$ cat config.mk
export PLATFORM = asap7
export DESIGN_NAME = fetch_unit
export DESIGN_NICKNAME = d
export VERILOG_FILES = /design/src/rtl/subarashii_pkg.sv /design/src/rtl/fetch_buf.sv /design/src/rtl/fetch_unit.sv
export SDC_FILE = /design/constraint.sdc
export NUM_CORES = 1
export LEC_CHECK = 0
export BUFFER_PORTS_ARGS = -buffer_cell BUFx2_ASAP7_75t_R
export CAP_MARGIN = 20
export CELL_PAD_IN_SITES_DETAIL_PLACEMENT = 2
export CELL_PAD_IN_SITES_GLOBAL_PLACEMENT = 2
export CORE_MARGIN = 1
export CORE_UTILIZATION = 38
export CORNER = BC
export DETAILED_ROUTE_END_ITERATION = 12
export GPL_TIMING_DRIVEN = 0
export PLACE_DENSITY = 0.83
export SYNTH_ARGS = -nofsm -noshare
export SYNTH_HDL_FRONTEND = slang
export SYNTH_HIERARCHICAL = 1
export SYNTH_MINIMUM_KEEP_SIZE = 0
export SYNTH_SLANG_ARGS = --single-unit
$ cat constraint.sdc
# times in ps, capacitances in fF
create_clock -name clk -period 583 [get_ports clk]
set_input_delay 116.6 -clock clk [delete_from_list [all_inputs] [get_ports clk]]
set_output_delay 116.6 -clock clk [all_outputs]
set_load 1 [all_outputs]
$ cat src/rtl/subarashii_pkg.sv
// Shared definitions for the subarashii core: instruction fields, opcodes,
// fetch FSM states and the fetch buffer entry layout.
package subarashii_pkg;

  localparam int unsigned INST_W = 16;
  localparam int unsigned OPC_W  = 4;

  // Instruction field bit positions: opcode | Rd | Rs | Rt
  localparam int unsigned OPC_MSB = 15;
  localparam int unsigned OPC_LSB = 12;
  localparam int unsigned RD_MSB  = 11;
  localparam int unsigned RD_LSB  = 8;
  localparam int unsigned RS_MSB  = 7;
  localparam int unsigned RS_LSB  = 4;
  localparam int unsigned RT_MSB  = 3;
  localparam int unsigned RT_LSB  = 0;

  localparam logic [OPC_W-1:0] OP_ADD  = 4'b0000;
  localparam logic [OPC_W-1:0] OP_SUB  = 4'b0001;
  localparam logic [OPC_W-1:0] OP_AND  = 4'b0010;
  localparam logic [OPC_W-1:0] OP_OR   = 4'b0011;
  localparam logic [OPC_W-1:0] OP_XOR  = 4'b0100;
  localparam logic [OPC_W-1:0] OP_NOT  = 4'b0101;
  localparam logic [OPC_W-1:0] OP_SLL  = 4'b0110;
  localparam logic [OPC_W-1:0] OP_SRL  = 4'b0111;
  localparam logic [OPC_W-1:0] OP_ADDI = 4'b1000;
  localparam logic [OPC_W-1:0] OP_LW   = 4'b1001;
  localparam logic [OPC_W-1:0] OP_SW   = 4'b1010;
  localparam logic [OPC_W-1:0] OP_BEQ  = 4'b1011;
  localparam logic [OPC_W-1:0] OP_JMP  = 4'b1100;
  localparam logic [OPC_W-1:0] OP_JAL  = 4'b1101;

  typedef enum logic [1:0] {
    FETCH   = 2'd0,
    DISCARD = 2'd1,
    IDLE    = 2'd2
  } fetch_state_e;

  typedef struct packed {
    logic [INST_W-1:0] pc;
    logic [INST_W-1:0] inst;
  } fetch_entry_t;

  // Opcodes above OP_JAL are unassigned
  function automatic logic op_illegal(input logic [OPC_W-1:0] op);
    return op > OP_JAL;
  endfunction

endpackage

$ cat src/rtl/fetch_buf.sv
// Fetched-instruction FIFO of {pc, inst}. Entry 0 is always the head; slots
// shift down on pop and are zeroed when vacated, so an empty head reads as 0.
module fetch_buf
  import subarashii_pkg::*;
#(
  parameter int unsigned DEPTH = 2,
  localparam int unsigned CNT_W = $clog2(DEPTH + 1)
) (
  input  logic             clk,
  input  logic             rst,
  input  logic             flush,
  input  logic             push,
  input  logic             pop,
  input  fetch_entry_t     din,
  output fetch_entry_t     head,
  output logic             valid,
  output logic [CNT_W-1:0] count
);

  fetch_entry_t     mem_q [DEPTH];
  fetch_entry_t     mem_d [DEPTH];
  logic [CNT_W-1:0] cnt_q;
  logic [CNT_W-1:0] cnt_d;
  logic [CNT_W-1:0] mid;

  // Next contents: flush wins, else pop shifts down and push lands after it
  always_comb begin
    mem_d = mem_q;
    cnt_d = cnt_q;
    mid   = cnt_q;
    if (flush) begin
      mem_d = '{default: '0};
      cnt_d = '0;
    end else begin
      if (pop && (cnt_q != '0)) begin
        for (int i = 0; i < int'(DEPTH) - 1; i++) begin
          mem_d[i] = mem_q[i+1];
        end
        mem_d[DEPTH-1] = '0;
        mid = cnt_q - 1'b1;
      end
      if (push) begin
        for (int i = 0; i < int'(DEPTH); i++) begin
          if (CNT_W'(i) == mid) mem_d[i] = din;
        end
        cnt_d = mid + 1'b1;
      end else begin
        cnt_d = mid;
      end
    end
  end

  // Storage and occupancy registers
  always_ff @(posedge clk) begin
    if (rst) begin
      mem_q <= '{default: '0};
      cnt_q <= '0;
    end else begin
      mem_q <= mem_d;
      cnt_q <= cnt_d;
    end
  end

  assign head  = mem_q[0];
  assign valid = (cnt_q != '0);
  assign count = cnt_q;

endmodule

$ cat src/rtl/fetch_unit.sv
// Instruction fetch unit: single-outstanding memory requester feeding a small
// instruction buffer, with redirect handling for taken branches/jumps.
// Define FETCH_PREFETCH_EN for a 2-entry buffer that fetches ahead while an
// instruction is held; otherwise the buffer holds a single entry.
module fetch_unit #(
  parameter int unsigned           INST_W   = subarashii_pkg::INST_W,
  parameter logic [INST_W-1:0]     RESET_PC = INST_W'(16'h0000)
) (
  input  logic                           clk,
  input  logic                           rst,
  output logic                           imem_req,
  output logic [INST_W-1:0]              imem_addr,
  input  logic                           imem_ack,
  input  logic [INST_W-1:0]              imem_rdata,
  output logic                           inst_valid,
  input  logic                           inst_ready,
  output logic [INST_W-1:0]              inst,
  output logic [INST_W-1:0]              inst_pc,
  output logic [subarashii_pkg::OPC_W-1:0] opcode,
  output logic                           inst_illegal,
  input  logic                           redirect,
  input  logic [INST_W-1:0]              redirect_pc
);
  import subarashii_pkg::*;

`ifdef FETCH_PREFETCH_EN
  localparam int unsigned DEPTH = 2;
`else
  localparam int unsigned DEPTH = 1;
`endif
  localparam int unsigned CNT_W = $clog2(DEPTH + 1);

  fetch_state_e     state_q, state_d;
  logic             req_q, req_d;
  logic [INST_W-1:0] addr_q, addr_d;
  logic [INST_W-1:0] pend_q, pend_d;
  logic             accept;
  logic             push;
  logic             pop;
  logic [CNT_W-1:0] cnt;
  logic [CNT_W-1:0] cnt_pop;
  fetch_entry_t     entry_in;
  fetch_entry_t     head;

  // Next state, request and address; redirect outranks push and pop
  always_comb begin
    state_d = state_q;
    req_d   = req_q;
    addr_d  = addr_q;
    pend_d  = pend_q;
    push    = 1'b0;
    accept  = req_q && imem_ack;
    pop     = inst_valid && inst_ready;
    cnt_pop = pop ? cnt - 1'b1 : cnt;
    case (state_q)
      FETCH: begin
        if (redirect) begin
          if (req_q && !imem_ack) begin
            // Stale request must still complete at its old address
            state_d = DISCARD;
            pend_d  = redirect_pc;
          end else begin
            addr_d = redirect_pc;
            req_d  = 1'b1;
          end
        end else if (accept) begin
          push    = 1'b1;
          addr_d  = addr_q + 1'b1;
          req_d   = (cnt_pop + 1'b1) < CNT_W'(DEPTH);
          state_d = req_d ? FETCH : IDLE;
        end else if (!req_q) begin
          req_d   = cnt_pop < CNT_W'(DEPTH);
          state_d = req_d ? FETCH : IDLE;
        end
      end
      DISCARD: begin
        if (imem_ack) begin
          state_d = FETCH;
          req_d   = 1'b1;
          addr_d  = redirect ? redirect_pc : pend_q;
        end else if (redirect) begin
          pend_d = redirect_pc;
        end
      end
      IDLE: begin
        if (redirect) begin
          state_d = FETCH;
          req_d   = 1'b1;
          addr_d  = redirect_pc;
        end else if (cnt_pop < CNT_W'(DEPTH)) begin
          state_d = FETCH;
          req_d   = 1'b1;
        end
      end
      default: begin
        state_d = FETCH;
        req_d   = 1'b0;
      end
    endcase
  end

  // FSM, request and address registers
  always_ff @(posedge clk) begin
    if (rst) begin
      state_q <= FETCH;
      req_q   <= 1'b0;
      addr_q  <= RESET_PC;
      pend_q  <= RESET_PC;
    end else begin
      state_q <= state_d;
      req_q   <= req_d;
      addr_q  <= addr_d;
      pend_q  <= pend_d;
    end
  end

  assign entry_in = '{pc: addr_q, inst: imem_rdata};

  fetch_buf #(
    .DEPTH (DEPTH)
  ) u_buf (
    .clk   (clk),
    .rst   (rst),
    .flush (redirect),
    .push  (push),
    .pop   (pop),
    .din   (entry_in),
    .head  (head),
    .valid (inst_valid),
    .count (cnt)
  );

  assign imem_req     = req_q;
  assign imem_addr    = addr_q;
  assign inst         = head.inst;
  assign inst_pc      = head.pc;
  assign opcode       = head.inst[OPC_MSB:OPC_LSB];
  assign inst_illegal = inst_valid && op_illegal(opcode);

endmodule

$ cat asap7_excerpts/config.mk
# From asap7/config.mk (excerpt)
# A value set with ?= is a default, which the design's own settings replace.
export DONT_USE_CELLS          = *x1p*_ASAP7* *xp*_ASAP7*
export DONT_USE_CELLS          += SDF* ICG*
export IO_PLACER_H             ?= M4
export IO_PLACER_V             ?= M5
export MIN_ROUTING_LAYER       ?= M2
export MIN_CLK_ROUTING_LAYER   ?= M4
export MAX_ROUTING_LAYER       ?= M7
$ cat asap7_excerpts/tech.lef
# From asap7/lef/asap7_tech_1x_201209.lef (excerpt)
LAYER M2
  TYPE ROUTING ;
  DIRECTION HORIZONTAL ;
  WIDTH 0.018 ;
  PITCH 0.045 0.036 ;
END M2
LAYER M3
  TYPE ROUTING ;
  DIRECTION VERTICAL ;
  PITCH 0.036 ;
  WIDTH 0.018 ;
END M3
LAYER M4
  TYPE ROUTING ;
  DIRECTION HORIZONTAL ;
  PITCH 0.048 ;
  WIDTH 0.024 ;
END M4
LAYER M5
  TYPE ROUTING ;
  DIRECTION VERTICAL ;
  PITCH 0.048 ;
  WIDTH 0.024 ;
END M5
LAYER M6
  TYPE ROUTING ;
  DIRECTION HORIZONTAL ;
  PITCH 0.064 ;
  WIDTH 0.032 ;
END M6
LAYER M7
  TYPE ROUTING ;
  DIRECTION VERTICAL ;
  PITCH 0.064 ;
  WIDTH 0.032 ;
  TYPE ROUTING ;
  DIRECTION VERTICAL ;
END M7
# From asap7/lef/asap7sc7p5t_28_R_1x_220121a.lef (excerpt)
SITE asap7sc7p5t
  CLASS CORE ;
  SIZE 0.054 BY 0.270 ;
END asap7sc7p5t
$ cat asap7_excerpts/setRC.tcl
# From asap7/setRC.tcl (excerpt)
# kohm/um and fF/um, for estimates until the routed wires are extracted.
set_layer_rc -layer M2 -resistance 4.62311E-02 -capacitance 1.84542E-01
set_layer_rc -layer M3 -resistance 3.63251E-02 -capacitance 1.53955E-01
set_layer_rc -layer M4 -resistance 2.03083E-02 -capacitance 1.89434E-01
set_layer_rc -layer M5 -resistance 1.93005E-02 -capacitance 1.71593E-01
set_layer_rc -layer M6 -resistance 1.18619E-02 -capacitance 1.76146E-01
set_layer_rc -layer M7 -resistance 1.25311E-02 -capacitance 1.47030E-01
set_wire_rc -signal -resistance 3.23151E-02 -capacitance 1.73323E-01
set_wire_rc -clock -resistance 5.13971E-02 -capacitance 1.44549E-01
$ cat asap7_excerpts/cells.lib
/* An excerpt, not the whole library; the values are those that the flow read. Cells: for some kinds
   of gate, the type with the most total area after synthesis (run 1). Some cells of the worst setup
   path after synthesis (run 1) are included. Some of that path's arcs have their delay table, with
   only the index points near the path's slews and loads. Where several tables fit an arc's edges,
   the slowest sets its delay; tables that set no delay on this path are left out. All files have
   the units and conditions of the first. Other cells, attributes and tables are omitted. */
/* asap7/lib/NLDM/asap7sc7p5t_INVBUF_RVT_FF_nldm_220122.lib.gz */
library (asap7sc7p5t_INVBUF_RVT_FF_nldm_211120) {
  delay_model : table_lookup;
  capacitive_load_unit (1,ff);
  leakage_power_unit : "1pW";
  time_unit : "1ps";
  voltage_unit : "1V";
  nom_temperature : 0;
  nom_voltage : 0.77;
  operating_conditions (PVT_0P77V_0C) {
    process : 1;
    temperature : 0;
    voltage : 0.77;
  }
  lu_table_template (delay_template_7x7_x1) {
    variable_1 : input_net_transition;
    variable_2 : total_output_net_capacitance;
  }
  cell (BUFx2_ASAP7_75t_R) {
    area : 0.0729;
    pin (Y) {
      direction : output;
      function : "A";
      timing () {
        related_pin : "A";
        timing_sense : positive_unate;
        timing_type : combinational;
        cell_rise (delay_template_7x7_x1) {
          index_1 ("5, 10, 20, 40, 80");
          index_2 ("5.76, 11.52");
          values ( \
            "19.2469, 27.0069", \
            "20.7855, 28.5441", \
            "23.4934, 31.2509", \
            "27.2907, 35.1222", \
            "32.3042, 40.0777" \
          );
        }
        cell_fall (delay_template_7x7_x1) {
          index_1 ("5, 10, 20");
          index_2 ("2.88, 5.76, 11.52, 23.04");
          values ( \
            "15.6055, 19.421, 26.363, 39.8217", \
            "17.2451, 21.0313, 27.9712, 41.4448", \
            "20.3794, 24.1683, 31.066, 44.5322" \
          );
        }
      }
    }
    pin (A) {
      direction : input;
      capacitance : 0.577042;
    }
  }
  cell (INVx2_ASAP7_75t_R) {
    area : 0.05832;
    pin (Y) {
      direction : output;
      function : "!A";
      timing () {
        related_pin : "A";
        timing_sense : negative_unate;
        timing_type : combinational;
        cell_rise (delay_template_7x7_x1) {
          index_1 ("10, 20");
          index_2 ("5.76, 11.52");
          values ( \
            "12.3304, 19.9639", \
            "15.8389, 23.4689" \
          );
        }
      }
    }
    pin (A) {
      direction : input;
      capacitance : 1.32045;
    }
  }
}
/* asap7/lib/NLDM/asap7sc7p5t_OA_RVT_FF_nldm_211120.lib.gz */
library (asap7sc7p5t_OA_RVT_FF_nldm_211120) {
  lu_table_template (delay_template_7x7_x1) {
    variable_1 : input_net_transition;
    variable_2 : total_output_net_capacitance;
  }
  cell (OA211x2_ASAP7_75t_R) {
    area : 0.11664;
    leakage_power () {
      value : 109.87;
    }
    pin (Y) {
      direction : output;
      function : "(A1 * B * C) + (A2 * B * C)";
    }
    pin (A1) {
      direction : input;
      capacitance : 0.541166;
    }
    pin (A2) {
      direction : input;
      capacitance : 0.570419;
    }
    pin (B) {
      direction : input;
      capacitance : 0.437017;
    }
    pin (C) {
      direction : input;
      capacitance : 0.447261;
    }
  }
  cell (OA21x2_ASAP7_75t_R) {
    area : 0.10206;
    pin (Y) {
      direction : output;
      function : "(A1 * B) + (A2 * B)";
      timing () {
        related_pin : "B";
        timing_sense : positive_unate;
        timing_type : combinational;
        when : "(A1 * !A2)";
        cell_rise (delay_template_7x7_x1) {
          index_1 ("20, 40, 80");
          index_2 ("2.88, 5.76");
          values ( \
            "21.4773, 25.8598", \
            "24.3251, 28.7729", \
            "28.3808, 32.8934" \
          );
        }
      }
    }
    pin (A1) {
      direction : input;
      capacitance : 0.618357;
    }
    pin (A2) {
      direction : input;
      capacitance : 0.64849;
    }
    pin (B) {
      direction : input;
      capacitance : 0.636321;
    }
  }
}
/* asap7/lib/NLDM/asap7sc7p5t_SIMPLE_RVT_FF_nldm_211120.lib.gz */
library (asap7sc7p5t_SIMPLE_RVT_FF_nldm_250407) {
  lu_table_template (delay_template_7x7) {
    variable_1 : input_net_transition;
    variable_2 : total_output_net_capacitance;
  }
  cell (AND2x2_ASAP7_75t_R) {
    area : 0.08748;
    cell_leakage_power : 91.3895;
    leakage_power () {
      value : 91.3895;
    }
    pin (Y) {
      direction : output;
      function : "(A * B)";
    }
    pin (A) {
      direction : input;
      capacitance : 0.565527;
    }
    pin (B) {
      direction : input;
      capacitance : 0.577011;
    }
  }
  cell (AND5x1_ASAP7_75t_R) {
    area : 0.11664;
    pin (Y) {
      direction : output;
      function : "(A * B * C * D * E)";
      timing () {
        related_pin : "D";
        timing_sense : positive_unate;
        timing_type : combinational;
        cell_rise (delay_template_7x7) {
          index_1 ("20, 40");
          index_2 ("5.76, 11.52");
          values ( \
            "45.0067, 60.9195", \
            "47.126, 63.0928" \
          );
        }
      }
    }
    pin (A) {
      direction : input;
      capacitance : 0.565781;
    }
    pin (B) {
      direction : input;
      capacitance : 0.521039;
    }
    pin (C) {
      direction : input;
      capacitance : 0.519626;
    }
    pin (D) {
      direction : input;
      capacitance : 0.519304;
    }
    pin (E) {
      direction : input;
      capacitance : 0.560405;
    }
  }
}
/* asap7/lib/NLDM/asap7sc7p5t_SEQ_RVT_FF_nldm_220123.lib */
library (asap7sc7p5t_SEQ_RVT_FF_nldm_220123) {
  cell (DFFHQNx1_ASAP7_75t_R) {
    area : 0.2916;
    leakage_power () {
      value : 150.698;
    }
    pin (QN) {
      direction : output;
      function : "IQN";
    }
    pin (CLK) {
      direction : input;
      capacitance : 0.52201;
    }
    pin (D) {
      direction : input;
      capacitance : 0.62135;
    }
    ff (IQN,IQNN) {
      clocked_on : "CLK";
      next_state : "!D";
    }
  }
}
# The excerpt's cells in the synthesized netlist (run 1)

Instances and area:

| cell                          | number | total area (um^2) |
|---|---|---|
| DFFHQNx1                      | 68     | 19.829 |
| OA211x2                       | 62     | 7.232 |
| OA21x2                        | 47     | 4.797 |
| AND2x2                        | 39     | 3.412 |
| BUFx2                         | 37     | 2.697 |
| AND5x1                        | 2      | 0.233 |
| INVx2                         | 2      | 0.117 |
| types not in the excerpt (23) | 229    | 20.106 |
| total                         | 486    | 58.422 |

# Worst setup path after synthesis (run 1), arc by arc

No wires, ideal clock.

Path kind: input to register
Input arrival: 116.6 ps

Arc by arc:

| cell   | timing arc | edges      | input transition (ps) | output load (fF) | cell delay (ps) |
|---|---|---|---|---|---|
| BUFx2  | A->Y       | fall->fall | 0.0                   | 5.79             | 17.8 |
| INVx2  | A->Y       | fall->rise | 17.3                  | 5.92             | 15.1 |
| BUFx2  | A->Y       | rise->rise | 20.8                  | 6.36             | 24.5 |
| AND5x1 | D->Y       | rise->rise | 21.9                  | 2.65             | 36.6 |
| OA21x2 | B->Y       | rise->rise | 23.4                  | 3.00             | 22.1 |
| BUFx2  | A->Y       | rise->rise | 13.5                  | 5.76             | 21.7 |
| AND2x2 | B->Y       | rise->rise | 20.0                  | 0.61             | 17.2 |
| OA21x2 | A1->Y      | rise->rise | 6.6                   | 0.62             | 14.8 |

Arrival time: 286.5 ps
Data required time: 567.9 ps
Path slack: 281.4 ps

==> results of run 1 <==
## cell usage in the layout, fill, tap and decap left out, drive strengths merged, types with 3 or more instances in the layout
cell,netlist,final
BUF,45,151
OR2,7,7
NOR2,11,11
AO32,5,5
OR5,5,5
XNOR2,9,9
AOI211,3,3
AND3,10,10
NAND2,22,22
OR4,6,6
DFFHQN,68,68
NOR3,3,3
INV,70,70
OA21,47,47
AO221,3,3
AND2,39,39
AND4,7,7
OA211,62,62
AOI21,8,8
AO21,24,24
OR3,21,21
## registers in the layout (all words and copies together), names as in the netlist
register	flops
u_buf/head	32
imem_addr	16
pend_q	16
state_q	2
imem_req	1
u_buf/count	1
## stage by stage
stage	power, mW	util	worst slack (ps)	cell area (um2)
detailed placement	0.302	0.450	244	67.7
global route	0.451	0.463	265	69.5
floorplan	0.278	-	281	58.4
finish	0.438	0.463	273	69.5
global placement	0.301	0.450	246	67.7
CTS	0.440	0.463	271	69.5
## worst max-delay path: stages, from the launching register on
cell and delay (ps):
DFFHQNx1 39, BUFx6f 18, BUFx2 23, INVx1 14, BUFx2 17, AND4x1 20, BUFx2 14
## routing by layer
metal / global-route usage / up-vias
M7: 0 / -
M6: 0 / 0
M5: 0.0336 / 0
M4: 0.0239 / 60
M3: 0.192 / 173
M2: 0.195 / 2531
M1: - / 1876
## worst paths after layout
path,from,end,slack [ps],cells after the start
worst min register to register,imem_addr[6]$_SDFFE_PP0P_,imem_addr[6]$_SDFFE_PP0P_,53,2
worst max register to register,state_q[1]$_SDFFE_PP0P_,u_buf/head[8]$_SDFF_PP0_,342,7
worst max-delay path,u_buf/count$_SDFF_PP0_,inst_illegal,273,6
worst min-delay path,imem_addr[6]$_SDFFE_PP0P_,imem_addr[6]$_SDFFE_PP0P_,53,2
## cell type report
class                           instances  area (um2)
Tap cell                               90        2.62
Clock buffer                           15        1.84
Buffer                                 45        3.75
Sequential cell                        68        19.8
Multi-Input combinational cell        303        31.8
Fill cell                            1052        80.7
Inverter                               70        3.09
Timing Repair Buffer                   91        6.63
## power by group through the flow
stage / clock network [mW] / registers [mW] / logic [mW]
finish: 0.142 / 0.197 / 0.0987
floorplan: 0 / 0.202 / 0.0755
global placement: 0 / 0.203 / 0.0975
CTS: 0.144 / 0.197 / 0.0993
detailed placement: 0 / 0.204 / 0.0988
global route: 0.149 / 0.198 / 0.104
## logic make-up after synthesis
kind of cell	count (synthesis)
flops	68
xor+xnor	11
buf+inv	115
simple gates	133
compound gates	159
==> summary.txt, run 1 <==
Clocking
  – Clock tree buffer depth: 2
  – Clock network latency to the later pin of the worst-skew pair: 48 ps
  – Cts hold-fix bufs: 0
  – CTS Buf Count: 9
  – Worst-path clk slew: 16 ps
  – Cts repair resizes: 0
  – H-tree levels: 3
  – CTS tree: done
  – Root Buffer: BUFx4
  – Setup Fix Bufs, Post-CTS: 0
  – Clock sinks: 68

Detailed routing
  – M2 wire length: 637 um
  – WL M3: 772 um
  – Routed Antenna Nets: 0
  – DRC viols: 0
  – Post-DR vias/cell: 6.80
  – Detailed Route WL: 1.54 mm
  – DR pass1 iterations: 4
  – Routed vias: 4640
  – Avg WL per Cell: 2.26 um
  – Highest routing layer actually used: M5
  – DR iter-0 viols: 103
  – Routed wl M4: 77 um

Timing
  – Final worst path period need: 310 ps
  – Final setup viols: 0
  – Fin crit share: 0.531
  – RSZ-0062 raised after global routing: false
  – Max-slew violations: 0
  – Clk_skew: 2.82 ps
  – Slew Limit Headroom: 0.829
  – Slew @ Worst Pin: 54.7 ps
  – Setup TNS: 0 ps
  – Hold Slack: 52.6 ps
  – Fin. Hold Viols: 0
  – F_max: 3.23 GHz

Hold path
  – Hold crit path type: reg2reg

Floorplan
  – Starting Density: 0.389
  – Die area: 207 um2
  – Die Ht: 14.4 um
  – Die width: 14.4 um
  – Core Area: 150 um2
  – I/O pins: 92
  – Row Count: 45

Global route
  – Global-route wire length before repair: 2.43 mm
  – GRT overflow: 0
  – GRT Overall Usage: 0.0918
  – Largest net degree at the start of global routing: 11
  – Vias in the first global route: 4750

Synth
  – Synth warn: 33
  – Seq/Total Area, Yosys: 0.339
  – Adder-Cell Fraction of Synth Area: 0
  – Cell taking the most area after synthesis: DFFHQNx1
  – Avg Cell Area, Syn: 0.120 um2
  – FFs w/ async S/R, synth: 0
  – Area fraction in compound gates after synthesis: 0.304
  – Main combinational cell family by area after synthesis: compound AO/OA/AOI/OAI gates
  – Yosys reg bits: 68
  – Simple-gate share of the synthesized area: 0.210
  – Syn Inst Count: 486
  – Top-area cell type share of the netlist area: 0.339
  – Distinct cell type count after synthesis: 30
  – Main synth FF type: DFFHQNx1
  – Post-synth top cells: 68 x DFFHQNx1, 68 x INVx1, 62 x OA211x2
  – Largest cells by area after synthesis: DFFHQNx1 34%, OA211x2 12%, OA21x2 8.2%, AND2x2 5.8%, INVx1 5.1%
  – Synthesized net count: 523
  – Xor and xnor area share after synthesis: 0.0302
  – Post-Syn Area: 58.4 um2

Status
  – Status: completed

Power
  – Leak pwr: 46.0 nW
  – Combinational cell fraction of total power: 0.225
  – Power Dens Cells: 6300 mW/mm2
  – Net Sw Frac: 0.275
  – Clock share of power: 0.325
  – P_int: 0.318 mW
  – Worst vdd ir: 0.00122 V
  – Psw: 0.120 mW
  – Reg power frac: 0.450

Critical path
  – Critical-path maximum fanout: 10
  – Startpoint Class: flip-flop
  – Critical Path RT: 466 ps
  – Worst EP arrival: 193 ps
  – CP Class: reg2out
  – Worst setup EP type: output pin

Cells and area
  – Final Net Count: 625
  – Area Growth Syn to Fin: 19.0%
  – Fraction of layout cells with a size suffix above 1: 0.542
  – Non-filler instance count after layout: 682
  – Ant. Diodes: 0

Placed design
  – IO Port Bufs: 91
  – Placed wire-length estimate: 1.21 mm
  – GPL Wtd Cong: 0.537
  – Cells after DPL: 667

Job
  – Max_cap viols: 0
Note: power is estimated with default switching activity, not from simulation.
==> run 2: changes to the inputs <==
--- a/config.mk
+++ b/config.mk
@@ -10,11 +10,11 @@
 export CELL_PAD_IN_SITES_DETAIL_PLACEMENT = 2
 export CELL_PAD_IN_SITES_GLOBAL_PLACEMENT = 2
 export CORE_MARGIN = 1
-export CORE_UTILIZATION = 38
+export CORE_UTILIZATION = 32
 export CORNER = BC
 export DETAILED_ROUTE_END_ITERATION = 12
 export GPL_TIMING_DRIVEN = 0
-export PLACE_DENSITY = 0.83
+export PLACE_DENSITY = 0.75
 export SYNTH_ARGS = -nofsm -noshare
 export SYNTH_HDL_FRONTEND = slang
 export SYNTH_HIERARCHICAL = 1
==> constraint.sdc (replaced) <==
# times in ps, capacitances in fF
create_clock -name clk -period 255 [get_ports clk]
set_input_delay 51 -clock clk [delete_from_list [all_inputs] [get_ports clk]]
set_output_delay 51 -clock clk [all_outputs]
set_load 1 [all_outputs]
==> run 2 against run 1 <==
Net effect: critical path depth unchanged; die area increased by 16%; highest routed layer unchanged; hold slack got worse by 29 ps; via count increased by 1.4%; count of clock-buffer cells in the layout increased by 1; global-route usage decreased by 1.3 points; largest power group unchanged.
==> summary.txt, run 2 (synthesis gave the netlist of run 1 again) <==
Status
  – Status: completed

Floorplan
  – Die width: 15.5 um (+7.7%)
  – Die area: 241 um2 (+16%)
  – I/O pins: 92 (unchanged)
  – Core Area: 178 um2 (+18%)
  – Starting Density: 0.328 (-0.0604)
  – Die Ht: 15.5 um (+7.7%)
  – Row Count: 49 (+8.9%)

Clocking
  – Root Buffer: BUFx4
  – Clock network latency to the later pin of the worst-skew pair: 47 ps (about the same)
  – H-tree levels: 3 (unchanged)
  – CTS Buf Count: 9 (unchanged)
  – Cts repair resizes: 0 (unchanged)
  – Clock sinks: 68 (unchanged)
  – Setup Fix Bufs, Post-CTS: 0 (unchanged)
  – Clock tree buffer depth: 2 (unchanged)
  – Worst-path clk slew: 17 ps (about the same)
  – CTS tree: done
  – Cts hold-fix bufs: 0 (unchanged)

Global route
  – GRT overflow: 0 (unchanged)
  – GRT Overall Usage: 0.0790 (-0.0128)
  – Global-route wire length before repair: 2.45 mm (+0.70%)
  – Largest net degree at the start of global routing: 11 (unchanged)
  – Vias in the first global route: 4690 (-1.3%)

Detailed routing
  – Avg WL per Cell: 2.23 um (-1.2%)
  – Post-DR vias/cell: 6.81 (about the same)
  – M2 wire length: 671 um (+5.3%)
  – DR iter-0 viols: 99 (-3.9%)
  – Detailed Route WL: 1.54 mm (about the same)
  – DRC viols: 0 (unchanged)
  – Routed wl M4: 77 um (unchanged)
  – Routed vias: 4703 (+1.4%)
  – WL M3: 742 um (-3.9%)
  – DR pass1 iterations: 3 (-1)
  – Routed Antenna Nets: 0 (unchanged)

Power
  – Worst vdd ir: 0.00273 V (+120%)
  – Total power: 0.987 mW (+130%)
  – Leak pwr: 45.9 nW (-0.21%)
  – Power Dens Cells: 14200 mW/mm2 (+120%)

Critical path
  – Cell mode on critical path: BUFx2
  – Worst setup EP type: output pin
  – Ordered list of cells on the worst path: BUFx6f, BUFx2, INVx1, BUFx2, AND4x1, BUFx2
  – Critical-path maximum fanout: 10 (unchanged)
  – CP delay by family, top: buffers and inverters
  – R2r setup slk: 17 ps (-325 ps)
  – CP Class: reg2out
  – CP bufs+invs: 5 (unchanged)
  – Slowest CP cell: DFFHQNx1
  – Crit path largest cell delay: 39 ps (about the same)
  – Critical Path RT: 204 ps (-262 ps)
  – Worst EP arrival: 195 ps (+2 ps)
  – Startpoint Class: flip-flop

Job
  – Max_cap viols: 0 (unchanged)

Cells and area
  – Fraction of layout cells with a size suffix above 1: 0.543 (+0.000772)
  – Most common cell after layout, fill and taps aside: BUFx2
  – Final Net Count: 625 (unchanged)
  – Non-filler instance count after layout: 691 (+1.3%)
  – Area Growth Syn to Fin: 19.3%
  – Most frequent cells in the layout: 132 x BUFx2, 68 x INVx1, 68 x DFFHQNx1
  – Ant. Diodes: 0 (unchanged)
  – Max reg flops: 32 (unchanged)
  – Final instance area: 69.7 um2 (+0.27%)

Timing
  – Fin crit share: 0.966
  – Slack of the critical path: 8.62 ps (-265 ps)
  – F_max: 4.06 GHz
  – Final setup viols: 0 (unchanged)
  – Slew @ Worst Pin: 52.7 ps (-2.01 ps)
  – Max-slew violations: 0 (unchanged)
  – Final worst path period need: 246 ps
  – Clk_skew: 2.97 ps (+0.154 ps)
  – Slew Limit Headroom: 0.835 (+0.00630)
  – Fin. Hold Viols: 0 (unchanged)
  – RSZ-0062 raised after global routing: false

Placed design
  – Pre-CTS WS: -19.1 ps (-263 ps)
  – Cells after DPL: 675 (+1.2%)
  – Placed wire-length estimate: 1.22 mm (+0.26%)
  – GPL Wtd Cong: 0.546 (+1.8%)
  – IO Port Bufs: 91 (unchanged)
  – DP Area: 67.9 um2 (+0.34%)

Hold path
  – Hold crit path type: in2reg
==> run 2: cell count changes in the layout (fill, tap and decap cells not counted) <==
cell / previous run / this run
BUFx12: 3 / 2
BUFx2: 131 / 132
BUFx4f: 0 / 1
==> run 2: worst register-to-register path, delay by kind of cell (launching register included) <==
kind | cells | stage delay [ps]
buffers and inverters | 3 | 80
AOI/OAI and AO/OA | 3 | 72
DFF | 1 | 42
and+or+nand+nor | 1 | 41
==> run 2: final cells by class <==
type / instances / area [um2]
plain buffers: 45 / 3.75
clock buffers: 16 / 1.79
fillers: 1158 / 108
inverters: 70 / 3.09
multi-input cells: 303 / 31.8
flip-flops and latches: 68 / 19.8
well taps: 98 / 2.86
repair buffers: 91 / 6.63
==> run 2: worst paths after layout <==
kind | startpoint | endpoint | cells past startpoint
worst max register to register | state_q[1]$_SDFFE_PP0P_ | u_buf/head[25]$_SDFF_PP0_ | 7
worst min register to register | imem_addr[6]$_SDFFE_PP0P_ | imem_addr[6]$_SDFFE_PP0P_ | 2
worst min-delay path | redirect_pc[6] | pend_q[6]$_SDFFE_PP0P_ | 2
worst max-delay path | u_buf/count$_SDFF_PP0_ | inst_illegal | 6
==> run 2: metal layers <==
layer | GRT usage | vias up | part of all wire
M1 | - | 1877 | -
M2 | 0.180 | 2583 | 0.43
M3 | 0.157 | 185 | 0.48
M4 | 0.0182 | 58 | 0.050
M5 | 0.0277 | 0 | 0.034
M6 | 0 | 0 | 0
M7 | 0 | - | 0
==> run 2: where the power goes <==
| group | total, mW | switching, mW | internal, mW |
|---|---|---|---|
| clock network | 0.310 | 0.145 | 0.166 |
| logic | 0.226 | 0.109 | 0.116 |
| registers | 0.451 | 0.0184 | 0.433 |
==> run 2: per-stage QoR <==
step / util / setup TNS, ps / hold WS [ps]
floorplan: - / 0 / 48.4
global placement: 0.382 / -509 / 51.7
detailed placement: 0.382 / -543 / 51.7
CTS: 0.392 / 0 / 21.8
global route: 0.392 / 0 / 20.5
finish: 0.392 / 0 / 23.6
==> run 3: changes to the inputs <==
--- a/config.mk
+++ b/config.mk
@@ -15,8 +15,10 @@
 export DETAILED_ROUTE_END_ITERATION = 12
 export GPL_TIMING_DRIVEN = 0
 export PLACE_DENSITY = 0.75
+export SETUP_SLACK_MARGIN = 15.0
 export SYNTH_ARGS = -nofsm -noshare
 export SYNTH_HDL_FRONTEND = slang
 export SYNTH_HIERARCHICAL = 1
 export SYNTH_MINIMUM_KEEP_SIZE = 0
 export SYNTH_SLANG_ARGS = --single-unit
+export TNS_END_PERCENT = 100
==> run 3 against run 2 <==
Net effect: routed wire length shrank 0.13%; clock skew is essentially flat; first-iteration DRC count grew 17%; register-to-register slack gained 7 ps; critical endpoint unchanged; largest cell class unchanged; largest power group unchanged; highest routed layer unchanged.
==> summary.txt, run 3 (synthesis gave the netlist of run 1 again) <==
Critical path
  – Critical-path maximum fanout: 10 (unchanged)
  – R2r setup slk: 24 ps (+7 ps)
  – Critical R2R Launch: state_q[0]$_SDFFE_PP0P_
  – Worst setup EP type: output pin
  – Worst EP arrival: 181 ps (-15 ps)
  – Critical Path RT: 204 ps (about the same)
  – Worst reg2reg path depth: 7 (unchanged)
  – R2r endpoint: imem_addr[9]$_SDFFE_PP0P_
  – Startpoint Class: flip-flop
  – CP Class: reg2out

Placed design
  – IO Port Bufs: 91 (unchanged)
  – Pre-CTS WS: -19.1 ps (unchanged)
  – GPL Wtd Cong: 0.546 (unchanged)
  – Placed wire-length estimate: 1.22 mm (unchanged)

Timing
  – Final worst path period need: 232 ps (-14.6 ps)
  – Clk_skew: 2.97 ps (+0.000420 ps)
  – Fin. Hold Viols: 0 (unchanged)
  – Slew @ Worst Pin: 52.2 ps (-0.455 ps)
  – F_max: 4.31 GHz (+6.3%)
  – Max-slew violations: 0 (unchanged)
  – Slack of the critical path: 23.2 ps (+14.6 ps)
  – Fin crit share: 0.909 (-0.0573)
  – Final setup viols: 0 (unchanged)
  – Slew Limit Headroom: 0.837 (+0.00142)
  – RSZ-0062 raised after global routing: false

Global route
  – GRT Overall Usage: 0.0790 (unchanged)
  – Global-route wire length before repair: 2.45 mm (unchanged)
  – Vias in the first global route: 4690 (unchanged)
  – GRT overflow: 0 (unchanged)
  – Largest net degree at the start of global routing: 11 (unchanged)

Cells and area
  – Max reg flops: 32 (unchanged)
  – Fraction of layout cells with a size suffix above 1: 0.549 (+0.00566)
  – Most common cell after layout, fill and taps aside: BUFx2
  – Area Growth Syn to Fin: 20.0%
  – Final Net Count: 628 (+0.48%)
  – Most frequent cells in the layout: 130 x BUFx2, 68 x DFFHQNx1, 67 x INVx1
  – Ant. Diodes: 0 (unchanged)

Clocking
  – H-tree levels: 3 (unchanged)
  – CTS tree: done
  – Worst-path clk slew: 17 ps (about the same)
  – Clock sinks: 68 (unchanged)
  – Clock tree buffer depth: 2 (unchanged)
  – Clock network latency to the later pin of the worst-skew pair: 47 ps (about the same)
  – Cts hold-fix bufs: 0 (unchanged)
  – CTS Buf Count: 9 (unchanged)
  – Root Buffer: BUFx4

Detailed routing
  – DR iter-0 viols: 116 (+17%)
  – Routed vias: 4705 (+0.043%)
  – Routed Antenna Nets: 0 (unchanged)
  – Post-DR vias/cell: 6.78 (-0.39%)
  – DR pass1 iterations: 2 (-1)
  – DRC viols: 0 (unchanged)
  – Detailed Route WL: 1.54 mm (-0.13%)
  – Avg WL per Cell: 2.22 um (-0.56%)

Hold path
  – Hold crit path type: in2reg
  – Hold Path Sink: pend_q[6]$_SDFFE_PP0P_
  – Min-delay src: redirect_pc[6]
  – Hold path depth: 2 (unchanged)

Floorplan
  – Starting Density: 0.328 (unchanged)
  – Die Ht: 15.5 um (unchanged)
  – Row Count: 49 (unchanged)
  – Die width: 15.5 um (unchanged)
  – I/O pins: 92 (unchanged)
  – Core Area: 178 um2 (unchanged)
  – Die area: 241 um2 (unchanged)

Status
  – Status: completed

Job
  – Max_cap viols: 0 (unchanged)

Power
  – Power Dens Cells: 14100 mW/mm2 (-0.47%)
  – Total power: 0.988 mW (about the same)
  – Worst vdd ir: 0.00274 V (+0.20%)
  – Leak pwr: 46.5 nW (+1.4%)
## run 3: changes by cell type in the layout (fill, tap and decap cells not counted)
cell / previous run / this run
INVx2: 2 / 3
INVx1: 68 / 67
BUFx2: 132 / 130
BUFx4f: 1 / 2
NOR2x2: 0 / 1
BUFx3: 2 / 6
NOR2x1: 11 / 10
## run 3: power breakdown
part           switching [mW]  internal, mW  total [mW]
sequential             0.0184         0.433       0.451
clock                   0.144         0.166       0.310
combinational           0.110         0.117       0.227
total                   0.272         0.715       0.988
## run 3: worst max-delay path by stage
| stage | to | start |
|---|---|---|
| floorplan | u_buf/head[28]$_SDFF_PP0_ | redirect |
| global placement | u_buf/head[24]$_SDFF_PP0_ | redirect |
| detailed placement | u_buf/head[1]$_SDFF_PP0_ | redirect |
| CTS | inst_illegal | u_buf/count$_SDFF_PP0_ |
| global route | inst_illegal | u_buf/count$_SDFF_PP0_ |
| finish | inst_illegal | u_buf/count$_SDFF_PP0_ |
## run 3: final cells by class
cell class | instances | area, um2
fillers | 1160 | 108
multi-input cells | 303 | 31.8
flip-flops and latches | 68 | 19.8
repair buffers | 94 | 6.90
plain buffers | 45 | 3.81
inverters | 70 | 3.11
well taps | 98 | 2.86
clock buffers | 16 | 1.79
## run 3: layer usage
metal / wire (um) / vias to the layer above / share of wire / GRT usage
M2: 677 / 2594 / 0.44 / 0.180
M7: 0 / - / 0 / 0
M5: 53 / 0 / 0.034 / 0.0277
M3: 741 / 170 / 0.48 / 0.157
M1: - / 1883 / - / -
M6: 0 / 0 / 0 / 0
M4: 70 / 58 / 0.045 / 0.0182
## run 3: metrics by stage
step	instances	utilization	hold slack, ps	setup TNS (ps)	instance area [um2]
detailed placement	675	0.382	51.7	-543	67.9
finish	694	0.394	23.7	0	70.1
global placement	675	0.382	51.7	-509	67.9
floorplan	486	-	48.4	0	58.4
global route	694	0.394	20.5	0	70.1
CTS	691	0.392	21.8	0	69.8
## run 3: critical path: stages (launching register included)
cell and delay, ps:
DFFHQNx1 39, BUFx6f 17, BUFx4f 17, INVx2 8
BUFx2 15, AND4x1 20, BUFx2 14
## run 3: timing repair
item,4_1_cts,5_1_grt
endpoints found under the setup margin,1,32
gates resized for setup,2,3
setup buffers,0,3
